## config.mk

```make
export PLATFORM = ihp-sg13g2
export DESIGN_NAME = phase_sequencer
export DESIGN_NICKNAME = d
export VERILOG_FILES = /design/src/rtl/phase_sequencer.sv
export SDC_FILE = /design/constraint.sdc
export NUM_CORES = 1
export LEC_CHECK = 0
export ABC_AREA = 1
export BUFFER_PORTS_ARGS = -buffer_cell sg13g2_buf_2
export CAP_MARGIN = 30
export CELL_PAD_IN_SITES_DETAIL_PLACEMENT = 0
export CELL_PAD_IN_SITES_GLOBAL_PLACEMENT = 1
export CORE_MARGIN = 22
export CORE_UTILIZATION = 42
export CTS_CLUSTER_SIZE = 7
export DETAILED_ROUTE_END_ITERATION = 6
export GPL_TIMING_DRIVEN = 0
export PLACE_DENSITY_LB_ADDON = 0.1
export SYNTH_ARGS = -nofsm -noshare
export SYNTH_HDL_FRONTEND = slang
export SYNTH_SLANG_ARGS = --single-unit
```

## constraint.sdc

```tcl
create_clock -name clk -period 1.2 [get_ports clk]
set_clock_uncertainty 0.1 [all_clocks]
set_input_delay 0 -clock clk [delete_from_list [all_inputs] [get_ports clk]]
set_output_delay 0 -clock clk [all_outputs]
set_load 0.03 [all_outputs]
```

## src/rtl/phase_sequencer.sv

```systemverilog
// Multi-phase clock-enable sequencer: NUM_PHASES phases of DIV clocks each, NUM_CH phase-window outputs.
// Optional macro PHASE_SEQ_STALL_EN enables the memory-wait stall input; otherwise stall is ignored.
module phase_sequencer #(
    parameter int NUM_PHASES = 4,
    parameter int NUM_CH     = 2,
    parameter int DIV        = 1,
    localparam int PW        = $clog2(NUM_PHASES)
) (
    input  logic                 clk,
    input  logic                 reset,
    input  logic                 run,
    input  logic                 step,
    input  logic                 stall,
    input  logic [NUM_CH*PW-1:0] rise_phase,
    input  logic [NUM_CH*PW-1:0] fall_phase,
    output logic [NUM_CH-1:0]    ch_out,
    output logic [PW-1:0]        phase,
    output logic                 cycle_start,
    output logic                 cycle_done,
    output logic                 busy
);

    localparam int DW = (DIV > 1) ? $clog2(DIV) : 1;
    localparam logic [PW-1:0] PHASE_LAST = PW'(NUM_PHASES - 1);
    localparam logic [DW-1:0] DIV_LAST   = DW'(DIV - 1);

`ifdef PHASE_SEQ_STALL_EN
    localparam logic STALL_EN = 1'b1;
`else
    localparam logic STALL_EN = 1'b0;
`endif

    typedef enum logic [1:0] {
        S_IDLE = 2'd0,
        S_RUN  = 2'd1,
        S_STEP = 2'd2
    } state_t;

    state_t                state_q, state_d;
    logic [PW-1:0]         phase_q, phase_d;
    logic [DW-1:0]         div_q, div_d;
    logic [NUM_CH-1:0]     ch_q, ch_d;
    logic [NUM_CH*PW-1:0]  rise_q, rise_d, fall_q, fall_d;
    logic                  start_q, start_d;
    logic                  stall_eff;
    logic                  load_win;

    assign stall_eff = stall & STALL_EN;

    // Circular window [rise, fall); degenerate or out-of-range windows stay low.
    function automatic logic [NUM_CH-1:0] window_bits(input logic [NUM_CH*PW-1:0] rise,
                                                      input logic [NUM_CH*PW-1:0] fall,
                                                      input logic [PW-1:0]        p);
        int r_i;
        int f_i;
        int p_i;
        window_bits = '0;
        p_i = int'(p);
        for (int i = 0; i < NUM_CH; i++) begin
            r_i = int'(rise[i*PW +: PW]);
            f_i = int'(fall[i*PW +: PW]);
            if (r_i >= NUM_PHASES || f_i >= NUM_PHASES || r_i == f_i)
                window_bits[i] = 1'b0;
            else if (r_i < f_i)
                window_bits[i] = (p_i >= r_i) && (p_i < f_i);
            else
                window_bits[i] = (p_i >= r_i) || (p_i < f_i);
        end
    endfunction

    always_comb begin
        state_d  = state_q;
        phase_d  = phase_q;
        div_d    = div_q;
        ch_d     = ch_q;
        rise_d   = rise_q;
        fall_d   = fall_q;
        start_d  = 1'b0;
        load_win = 1'b0;
        case (state_q)
            S_IDLE: begin
                phase_d = '0;
                div_d   = '0;
                ch_d    = '0;
                if (run) begin
                    state_d  = S_RUN;
                    start_d  = 1'b1;
                    load_win = 1'b1;
                end else if (step) begin
                    state_d  = S_STEP;
                    start_d  = 1'b1;
                    load_win = 1'b1;
                end
            end
            default: begin
                if (!stall_eff) begin
                    if (div_q == DIV_LAST) begin
                        div_d = '0;
                        if (phase_q == PHASE_LAST) begin
                            // Wrap: only a RUN cycle with run still high continues.
                            phase_d = '0;
                            if (state_q == S_RUN && run) begin
                                start_d  = 1'b1;
                                load_win = 1'b1;
                            end else begin
                                state_d = S_IDLE;
                                ch_d    = '0;
                            end
                        end else begin
                            phase_d = phase_q + PW'(1);
                            ch_d    = window_bits(rise_q, fall_q, phase_d);
                        end
                    end else begin
                        div_d = div_q + DW'(1);
                    end
                end
            end
        endcase
        if (load_win) begin
            rise_d = rise_phase;
            fall_d = fall_phase;
            ch_d   = window_bits(rise_phase, fall_phase, '0);
        end
    end

    always_ff @(posedge clk) begin
        if (reset) begin
            state_q <= S_IDLE;
            phase_q <= '0;
            div_q   <= '0;
            ch_q    <= '0;
            rise_q  <= '0;
            fall_q  <= '0;
            start_q <= 1'b0;
        end else begin
            state_q <= state_d;
            phase_q <= phase_d;
            div_q   <= div_d;
            ch_q    <= ch_d;
            rise_q  <= rise_d;
            fall_q  <= fall_d;
            start_q <= start_d;
        end
    end

    assign ch_out      = ch_q;
    assign phase       = phase_q;
    assign cycle_start = start_q;
    assign busy        = (state_q != S_IDLE);
    assign cycle_done  = (state_q != S_IDLE) && (phase_q == PHASE_LAST) &&
                         (div_q == DIV_LAST) && !stall_eff;

endmodule

```

==> impl_results.md, run 1 <==
* Tightest Pin Transition at 167 ps
* Non-filler instance count after layout at 191
* Setup crit end kind: register
* Metal2 WL at approximately 2000 µm
* First-pass GRT wire length at 5930 µm
* Required time of the critical path at 1160 ps
* Synth Register Bits at 16
* Port-buffer cells at 18
* Cell mode on critical path: nand2_1
* Hold Path Cell Cnt at 3
* Vias in the first global route at 978
* Clk Latency, worst-skew pair at around 180 ps
* Maximum VDD drop at approximately 0.0024 V
* Final slew viol count at 0
* Final hold vios at 0
* Hold path startpoint: reset
* Global Route Usage Sum at approximately 4.4%
* CTS Root Cell: buf_2
* Placement Setup Slack at -89.5 ps
* Clock Path Buffers at 2
* CTS tree: done
* # setup viols final at 0
* Sequential share of the synthesized area at 41.9%
* Synth warnings at 1
* CP arrival at 1060 ps
* Number of cell rows at 17
* Max FO, Critical Path at 8
* DRC Markers at 0
* Routed wl Metal4 at 58 µm
* Path type of the worst min-delay path: input pin to register
* Unique masters post-synth at 23
* Core area at 4260 µm²
* WL Metal3 at 1400 µm
* FF-to-FF Start: phase[0]
* Routability cong. at roughly 0.5
* Chip width at 111 µm
* Achievable Freq at 915 MHz
* Worst Hold End: state_q[0]
* Post-DP HPWL at about 2700 µm
* # diodes at 0
* Mapped Cells at 136
* Crit path max-delay cell type: dfrbpq_2
* Cell Chain, Critical Path: buf_16, buf_8, xor2_1, nand2_1, nand2_1, nand2_1, nand2_1, nand2_2, a21oi_2
* Leakage power at 0.126 µW
* TritonCTS buffer count at 5
* Total die area at 12300 µm²
* Primary FF master, synth: dfrbpq_1
* Slew headroom at between 90 and 100%
* Layout area overhead at 30.2%
* Reg clk slew, reported paths at roughly 50 ps
* GR Overflow Total at 0
* Worst R2R End: ch_out[1]
* Dpl cells at 172
* Post-synthesis area per instance at 13.7 µm²
* Multi-input gate area in the final layout at approximately 900 µm²
* Max Cap Viol at 0
* Fillers at 249
* Die Y at 111 µm
* Clock power frac at 15.3%
* Critical path class: register to register
* Period utilization at between 90% and 100%
* Via/cell ratio at 4.98
* Sequential share of power at 63.2%
* Clock Sinks at 16
* H-tree depth at 2
* 1st-iter DRT viols at 31
* Routed vias at 952
* Reg area at 787 µm²
* Post-synthesis cell area at 1870 µm²
* Nets at 206
* Comb pwr share at 21.5%
* Post-Route WL at 3500 µm
* Crit path largest cell delay at 230 ps
* Power density over the cells at 527 nW/µm²
* Largest net degree at the start of global routing at 9
* Pins over their fanout limit at 0
* NetSw at ~300 µW
* Share of cells above drive strength 1 at 24.6%
* Antenna violations before repair at 0
* Wirelength per Cell at 18.3 µm
* Final antenna-violating net count at 0
* Worst Setup Start Kind: register
* Final Critical Period at 1090 ps
* Sw Ratio at 22.8%
* Setup_tns at 0 ps
* Outcome: finished clean
* FF-to-FF setup slack at around 110 ps
* Setup slack after layout at around 110 ps
* Internal Power at 990 µW
* I/O Pins at 20
* Tap Count at 0
* Initial Util at between 40% and 50%
* DRT Pass-1 Iters at 4
* R2R depth at 9
* WHS at between 200 and 250 ps
[registers in the layout, summed over array words and instances (netlist names)]
name / count
fall_q: 4
cycle_start: 1
rise_q: 4
state_q: 2
ch_out: 2
phase: 2
div_q: 1
[how the worst max path moves through the flow]
stage,startpoint,end,slack (ps),depth (start not counted)
after floorplan,phase[0],state_q[1],120,5
after global placement,phase[0],ch_out[0],140,8
after detailed placement,phase[0],ch_out[1],-90,9
after CTS,phase[1],fall_q[2],10,8
after global routing,phase[0],rise_q[2],-6,8
final,phase[0],ch_out[1],110,9
[per-layer routing]
layer / share of wire [%] / track usage, % / up-vias
Metal4: 1.7 / 0.119 / 0
Metal3: 40 / 6.52 / 13
Metal5: 0 / 0 / -
Metal1: - / - / 543
Metal2: 58 / 11.7 / 396
[kinds of logic (layout without fill, tap and decap cells)]
logic type,after synthesis,count (layout),synth area share (%)
buf+inv,20,60,9.13
other cells,2,17,0.777
simple gates,60,60,27.7
flops,16,16,41.9
compound gates,33,33,16.6
xor+xnor,5,5,3.88
[through the flow]
step	utilization (%)	instance area, µm²	power [µW]
3_5_place_dp	50.8	2160	1070
3_3_place_gp	50.3	2140	1060
5_1_grt	57.2	2430	1350
2_1_floorplan	-	1980	996
6_report	57.2	2430	1280
4_1_cts	56.6	2410	1290
[layout by cell type (no fill, tap or decap)]
cell type	n
a21oi_1	17
a21oi_2	2
buf_1	5
buf_16	1
buf_2	24
buf_8	2
dfrbpq_1	14
dfrbpq_2	2
dlygate4sd3_1	11
inv_1	15
inv_2	2
nand2_1	20
nand2_2	8
nand2b_1	3
nand2b_2	1
nand3_1	6
nor2_1	12
nor2_2	4
nor2b_1	1
nor2b_2	1
nor3_1	4
o21ai_1	14
tiehi	16
tielo	1
xnor2_1	3
xor2_1	2
[what timing repair did]
item,4_1_cts,5_1_grt
pin swaps,0,4
gates resized for setup,2,5
setup buffers,0,3
hold buffers,12,0
endpoints found under the setup margin,2,7
hold endpoints to repair,13,0
[power groups by stage]
stage | combinational (µW) | clock, µW | sequential [µW]
after floorplan | 171 | 0 | 826
after global placement | 243 | 0 | 818
after detailed placement | 249 | 0 | 820
after CTS | 275 | 207 | 810
after global routing | 310 | 227 | 815
final | 275 | 196 | 811
[worst max-delay path, delay by kind of cell, from the launching register on]
kind	cells	cell delay (ps)
AO/OA/AOI/OAI	1	60
AND/OR/NAND/NOR	5	300
buffers and inverters	2	160
XOR/XNOR	1	130
flip-flops	1	230
[synth_stat cells (2+ instances only)]
master     n  area share, %
nand2_1   20            7.8
a21oi_1   17            8.3
dfrbpq_1  16             42
inv_1     16            4.7
o21ai_1   14            6.8
nor2_1    12            4.7
nand2_2    8            4.7
nand3_1    6            2.9
nor2_2     4            2.3
nor3_1     4            1.9
nand2b_1   3            1.5
xnor2_1    3            2.3
a21oi_2    2            1.6
xor2_1     2            1.6
[final cells by class]
type | instances | area share, %
Tie cell | 17 | 5.07
Buffer | 3 | 3.13
Timing Repair Buffer | 35 | 16.6
Inverter | 17 | 3.95
Multi-Input combinational cell | 98 | 37.0
Clock buffer | 5 | 1.86
Sequential cell | 16 | 32.4
(Power assumes the default switching activity.)
==> run 2, diff against run 1 <==
--- a/config.mk
+++ b/config.mk
@@ -10,7 +10,7 @@
 export CAP_MARGIN = 30
 export CELL_PAD_IN_SITES_DETAIL_PLACEMENT = 0
 export CELL_PAD_IN_SITES_GLOBAL_PLACEMENT = 1
-export CORE_MARGIN = 22
+export CORE_MARGIN = 24
 export CORE_UTILIZATION = 42
 export CTS_CLUSTER_SIZE = 7
 export DETAILED_ROUTE_END_ITERATION = 6
==> run 2 against run 1 <==
  * Setup slack got worse by 40 ps
  * Die area is 7.4% higher
  * Cell area rose by 0.60%
  * Register-to-register slack worse by 40 ps
  * Sequential share of layout area decreased by 0.19 points
  * Final cell count rose by 0.52%
  * Via count down 1.3%
  * Flip-flop and latch count did not move
  * Count of clock-buffer cells in the layout did not move
  * Fmax fell by 3.6%
  * First-iteration DRC count is 58% higher
  * Utilization up 3.9 points
  * Largest power group unchanged
==> impl_results.md, run 2 (synthesis gave the netlist of run 1 again) <==
* CP startpoint: phase[1]
* CTS tree: done
* DRC Markers at 0 (unchanged)
* Setup slack after layout at 66.4 ps (-40.4 ps)
* Power density over the cells at 528 nW/µm² (+0.18%)
* CP arrival at 1100 ps (+40 ps)
* Biggest regs: fall_q (4), rise_q (4)
* Number of cell rows at 16 (-1)
* Worst Setup Start Kind: register
* First-pass GRT wire length at 5600 µm (-5.5%)
* I/O Pins at 20 (unchanged)
* Post-DP HPWL at 2850 µm (+4.0%)
* Worst Path Buf+Inv at 2 (unchanged)
* Cell Chain, Critical Path: nand2_2, nor2_2, inv_1, nand2_1, a21oi_1, dlygate4sd3_1
* Antenna violations before repair at 0 (unchanged)
* Crit path largest cell delay at 380 ps (+150 ps)
* Share of cells above drive strength 1 at 24.0% (-0.65 points)
* Power, Total at 1290 µW (+0.78%)
* Final Critical Period at 1130 ps (+40.4 ps)
* Routed vias at 940 (-1.3%)
* Outcome: finished clean
* Layout area overhead at 31.0%
* # diodes at 0 (unchanged)
* Commonest non-fill, non-tap cells in the layout: buf_2, nand2_1, a21oi_1, inv_1, tiehi
* Clk Latency, worst-skew pair at 190 ps (about the same)
* Port-buffer cells at 18 (unchanged)
* Global Route Usage Sum at 4.08% (-0.34 points)
* Core area at 4010 µm² (-5.9%)
* Setup crit end kind: register
* Max Cap Viol at 0 (unchanged)
* Crit path max-delay cell type: dlygate4sd3_1
* Worst Hold End: cycle_start
* Setup_tns at 0 ps (unchanged)
* WHS at 210 ps (-2.64 ps)
* Tap Count at 0 (unchanged)
* Hold Path Cell Cnt at 3 (unchanged)
* Pins over their fanout limit at 0 (unchanged)
* Max FO, Critical Path at 5 (-3)
* Nets at 207 (+0.49%)
* Chip width at 115 µm (+3.6%)
* H-tree depth at 2 (unchanged)
* Routability cong. at 0.478 (-5.3%)
* DRT Pass-1 Iters at 4 (unchanged)
* Final antenna-violating net count at 0 (unchanged)
* Final slew viol count at 0 (unchanged)
* Tightest Pin Transition at 157 ps (-10.9 ps)
* Final hold vios at 0 (unchanged)
* Reg clk slew, reported paths at 50 ps (about the same)
* TritonCTS buffer count at 5 (unchanged)
* Clock Path Buffers at 2 (unchanged)
* Via/cell ratio at 4.90 (-1.8%)
* RSZ-0062 raised after global routing: true
* Reg area at 787 µm² (unchanged)
* Final core utilization at 61.1% (+3.9 points)
* Maximum VDD drop at 0.0109 V (+360%)
* Placement Setup Slack at -95.4 ps (-5.91 ps)
* Die Y at 115 µm (+3.6%)
* Leakage power at 0.110 µW (-13%)
* Wirelength per Cell at 18.4 µm (+0.42%)
* Crit. path cell count at 6 (-3)
* FF-to-FF Start: phase[1]
* 1st-iter DRT viols at 49 (+58%)
* Initial Util at 46.6% (+2.7 points)
* CTS Root Cell: buf_2
* Multi-input gate area in the final layout at 900 µm² (unchanged)
* Post-Route WL at 3540 µm (+0.94%)
* GR Overflow Total at 0 (unchanged)
* # setup viols final at 0 (unchanged)
* Achievable Freq at 882 MHz (-3.6%)
* Path type of the worst min-delay path: input pin to register
* Period utilization at 94.5% (+3.4 points)
* Fillers at 230 (-7.6%)
* Crit-path leading delay family: buffers and inverters
* Vias in the first global route at 964 (-1.4%)
* Total die area at 13200 µm² (+7.4%)
* Worst R2R End: state_q[0]
* Slew headroom at 93.8% (+0.43 points)
* Hold path startpoint: reset
* Critical path class: register to register
* Largest net degree at the start of global routing at 9 (unchanged)
* Required time of the critical path at 1170 ps (about the same)
* Clock Sinks at 16 (unchanged)
* Most common cell after layout, fill and taps aside: buf_2
* FF-to-FF setup slack at 70 ps (-40 ps)
* R2R depth at 6 (-3)
[run 2: power breakdown]
part           total (µW)  switching [µW]  internal (µW)
combinational         283             152            131
clock                 199             117           82.3
sequential            810            29.6            780
[run 2: final cells by class]
cell class              count  share of cell area, %
flip-flops and latches     16                   32.2
inverters                  17                   3.85
plain buffers               3                   3.11
tie cells                  17                   5.04
multi-input cells          98                   36.8
clock buffers               5                   1.85
repair buffers             36                   17.2
[run 2: tightest hold or removal path, stage by stage]
cell	delay (ps)
dlygate4sd3_1	340
buf_2	80
nor2_1	40
[run 2: worst max path at each step]
stage / end
5_1_grt: rise_q[2]
3_5_place_dp: ch_out[1]
4_1_cts: rise_q[0]
6_report: state_q[0]
2_1_floorplan: state_q[1]
3_3_place_gp: ch_out[1]
[run 2: stage by stage]
step	instance area (µm²)	cells
4_1_cts	2410	189
2_1_floorplan	1980	151
3_5_place_dp	2160	172
6_report	2450	192
5_1_grt	2450	192
3_3_place_gp	2140	169
[run 2: routing by layer]
layer	vias to the layer above	GRT usage (%)	wire length [µm]
Metal1	548	-	-
Metal4	0	0	17
Metal3	12	6.75	1550
Metal5	-	0	0
Metal2	380	9.93	1970
[run 2: timing repair]
action                                  4_1_cts  5_1_grt
pin swaps                                     1        2
endpoints found under the setup margin        2        7
resized for setup                             2        4
setup buffers                                 0        3
hold buffers                                 12        0
hold endpoints to repair                     13        0
==> run 3, diff against run 2 <==
--- a/config.mk
+++ b/config.mk
@@ -16,6 +16,7 @@
 export DETAILED_ROUTE_END_ITERATION = 6
 export GPL_TIMING_DRIVEN = 0
 export PLACE_DENSITY_LB_ADDON = 0.1
+export RECOVER_POWER = 50
 export SYNTH_ARGS = -nofsm -noshare
 export SYNTH_HDL_FRONTEND = slang
 export SYNTH_SLANG_ARGS = --single-unit
==> run 3 against run 2 <==
  * Setup slack is essentially flat
  * Largest power group unchanged
  * Flip-flop and latch count is the same
  * Count of clock-buffer cells in the layout is the same
  * Wire length is essentially flat
  * Critical endpoint unchanged
  * Via count shrank 0.96%
  * Hold slack gained 2.1 ps
  * Critical path depth is the same
  * Sequential power is essentially flat
  * Critical path type unchanged
  * Clock power is essentially flat
==> impl_results.md, run 3 (synthesis gave the netlist of run 1 again) <==
* Outcome: finished clean
* Path type of the worst min-delay path: input pin to register
* Largest net degree at the start of global routing at 9 (unchanged)
* Reg clk slew, reported paths at 50 ps (about the same)
* Setup_tns at 0 ps (unchanged)
* Clock Sinks at 16 (unchanged)
* CP arrival at 1100 ps (about the same)
* Setup crit end kind: register
* Die Y at 115 µm (unchanged)
* Tap Count at 0 (unchanged)
* Routed vias at 931 (-0.96%)
* Initial Util at 46.6% (unchanged)
* Max FO, Critical Path at 5 (unchanged)
* DRT Pass-1 Iters at 4 (unchanged)
* Global Route Usage Sum at 4.08% (unchanged)
* Core area at 4010 µm² (unchanged)
* 1st-iter DRT viols at 53 (+8.2%)
* First-pass GRT wire length at 5600 µm (unchanged)
* DRC Markers at 0 (unchanged)
* Share of cells above drive strength 1 at 22.4% (-1.6 points)
* Vias in the first global route at 964 (unchanged)
* Final core utilization at 61.0% (-0.14 points)
* GR Overflow Total at 0 (unchanged)
* Critical path class: register to register
* Antenna violations before repair at 0 (unchanged)
* I/O Pins at 20 (unchanged)
* Hold Path Cell Cnt at 3 (unchanged)
* Number of cell rows at 16 (unchanged)
* Post-DP HPWL at 2850 µm (unchanged)
* Required time of the critical path at 1170 ps (about the same)
* # diodes at 0 (unchanged)
* Reg area at 787 µm² (unchanged)
* Achievable Freq at 882 MHz (about the same)
* Period utilization at 94.5% (about the same)
* Fillers at 231 (+0.43%)
* Total die area at 13200 µm² (unchanged)
* Final Critical Period at 1130 ps (-0.0805 ps)
* CTS tree: done
* Nets at 207 (unchanged)
* Layout area overhead at 30.7%
* Most common cell after layout, fill and taps aside: buf_2
* Power density over the cells at 528 nW/µm² (about the same)
* TritonCTS buffer count at 5 (unchanged)
* FF-to-FF Start: phase[1]
* Final antenna-violating net count at 0 (unchanged)
* Capture point of the critical path: state_q[0]
* Commonest non-fill, non-tap cells in the layout: buf_2, nand2_1, a21oi_1, inv_1, tiehi
* Final hold vios at 0 (unchanged)
* Biggest regs: fall_q (4), rise_q (4)
* FF-to-FF setup slack at 70 ps (about the same)
* Power, Total at 1290 µW (-0.24%)
* CP startpoint: phase[1]
* Clock Path Buffers at 2 (unchanged)
* Via/cell ratio at 4.85 (-0.96%)
* Wirelength per Cell at 18.4 µm (about the same)
* Worst Setup Start Kind: register
* Routability cong. at 0.478 (unchanged)
* Pins over their fanout limit at 0 (unchanged)
* Post-Route WL at 3540 µm (about the same)
* Multi-input gate area in the final layout at 900 µm² (unchanged)
* Leakage power at 0.110 µW (+0.14%)
* R2R depth at 6 (unchanged)
* Tightest Pin Transition at 157 ps (-0.0160 ps)
* Port-buffer cells at 18 (unchanged)
* Slew headroom at 93.8% (about the same)
* H-tree depth at 2 (unchanged)
* CTS Root Cell: buf_2
* Maximum VDD drop at 0.0109 V (about the same)
* Chip width at 115 µm (unchanged)
* RSZ-0062 raised after global routing: true
* Final slew viol count at 0 (unchanged)
* # setup viols final at 0 (unchanged)
* Max Cap Viol at 0 (unchanged)
* Clk Latency, worst-skew pair at 180 ps (about the same)
* Worst R2R End: state_q[0]
[run 3: cell count changes in the layout (fill, tap and decap cells not counted)]
cell   change
buf_2      -3
buf_1      +3
[run 3: critical path, stage by stage (launching register included)]
cell           delay [ps]
dfrbpq_2              230
nand2_2                70
nor2_2                 90
inv_1                  60
nand2_1                40
a21oi_1                50
dlygate4sd3_1         380
[run 3: final cells by class]
class | count | share of cell area, %
Multi-Input combinational cell | 98 | 36.8
Sequential cell | 16 | 32.2
Timing Repair Buffer | 36 | 17.0
Tie cell | 17 | 5.05
Inverter | 17 | 3.86
Buffer | 3 | 3.12
Clock buffer | 5 | 1.86
[run 3: power by group]
group,internal (µW),switching [µW],total [µW]
Combinational,129,152,280
Sequential,780,29.6,810
Clock,82.3,116,199
[run 3: metrics by stage]
step / std cells / cell area, µm² / hold slack (ps) / worst slack, ps
final: 192 / 2440 / 213 / 66.5
after global routing: 192 / 2440 / 205 / -26.7
after CTS: 189 / 2410 / 203 / 15.1
after detailed placement: 172 / 2160 / 34.6 / -95.4
after global placement: 169 / 2140 / 31.3 / 139
after floorplan: 151 / 1980 / -47.3 / 125
[run 3: worst min path at each step]
stage	startpoint	to	slack [ps]
after global placement	reset	state_q[0]	30
after CTS	reset	cycle_start	200
after global routing	reset	cycle_start	200
after floorplan	reset	state_q[0]	-50
after detailed placement	reset	state_q[0]	30
final	reset	cycle_start	210
[run 3: metal layers]
metal	share of wire, %	GRT usage [%]	wire length, µm
Metal2	56	9.93	1970
Metal3	44	6.75	1560
Metal4	0.28	0	10
Metal5	0	0	0
[run 3: what timing repair did]
| item | in CTS | in global routing |
|---|---|---|
| pin swaps | 1 | 2 |
| hold buffers | 12 | 0 |
| gates cloned | 0 | 0 |
| hold endpoints to repair | 13 | 0 |
| resized for setup | 2 | 4 |
| setup buffers | 0 | 3 |
| endpoints found under the setup margin | 2 | 7 |
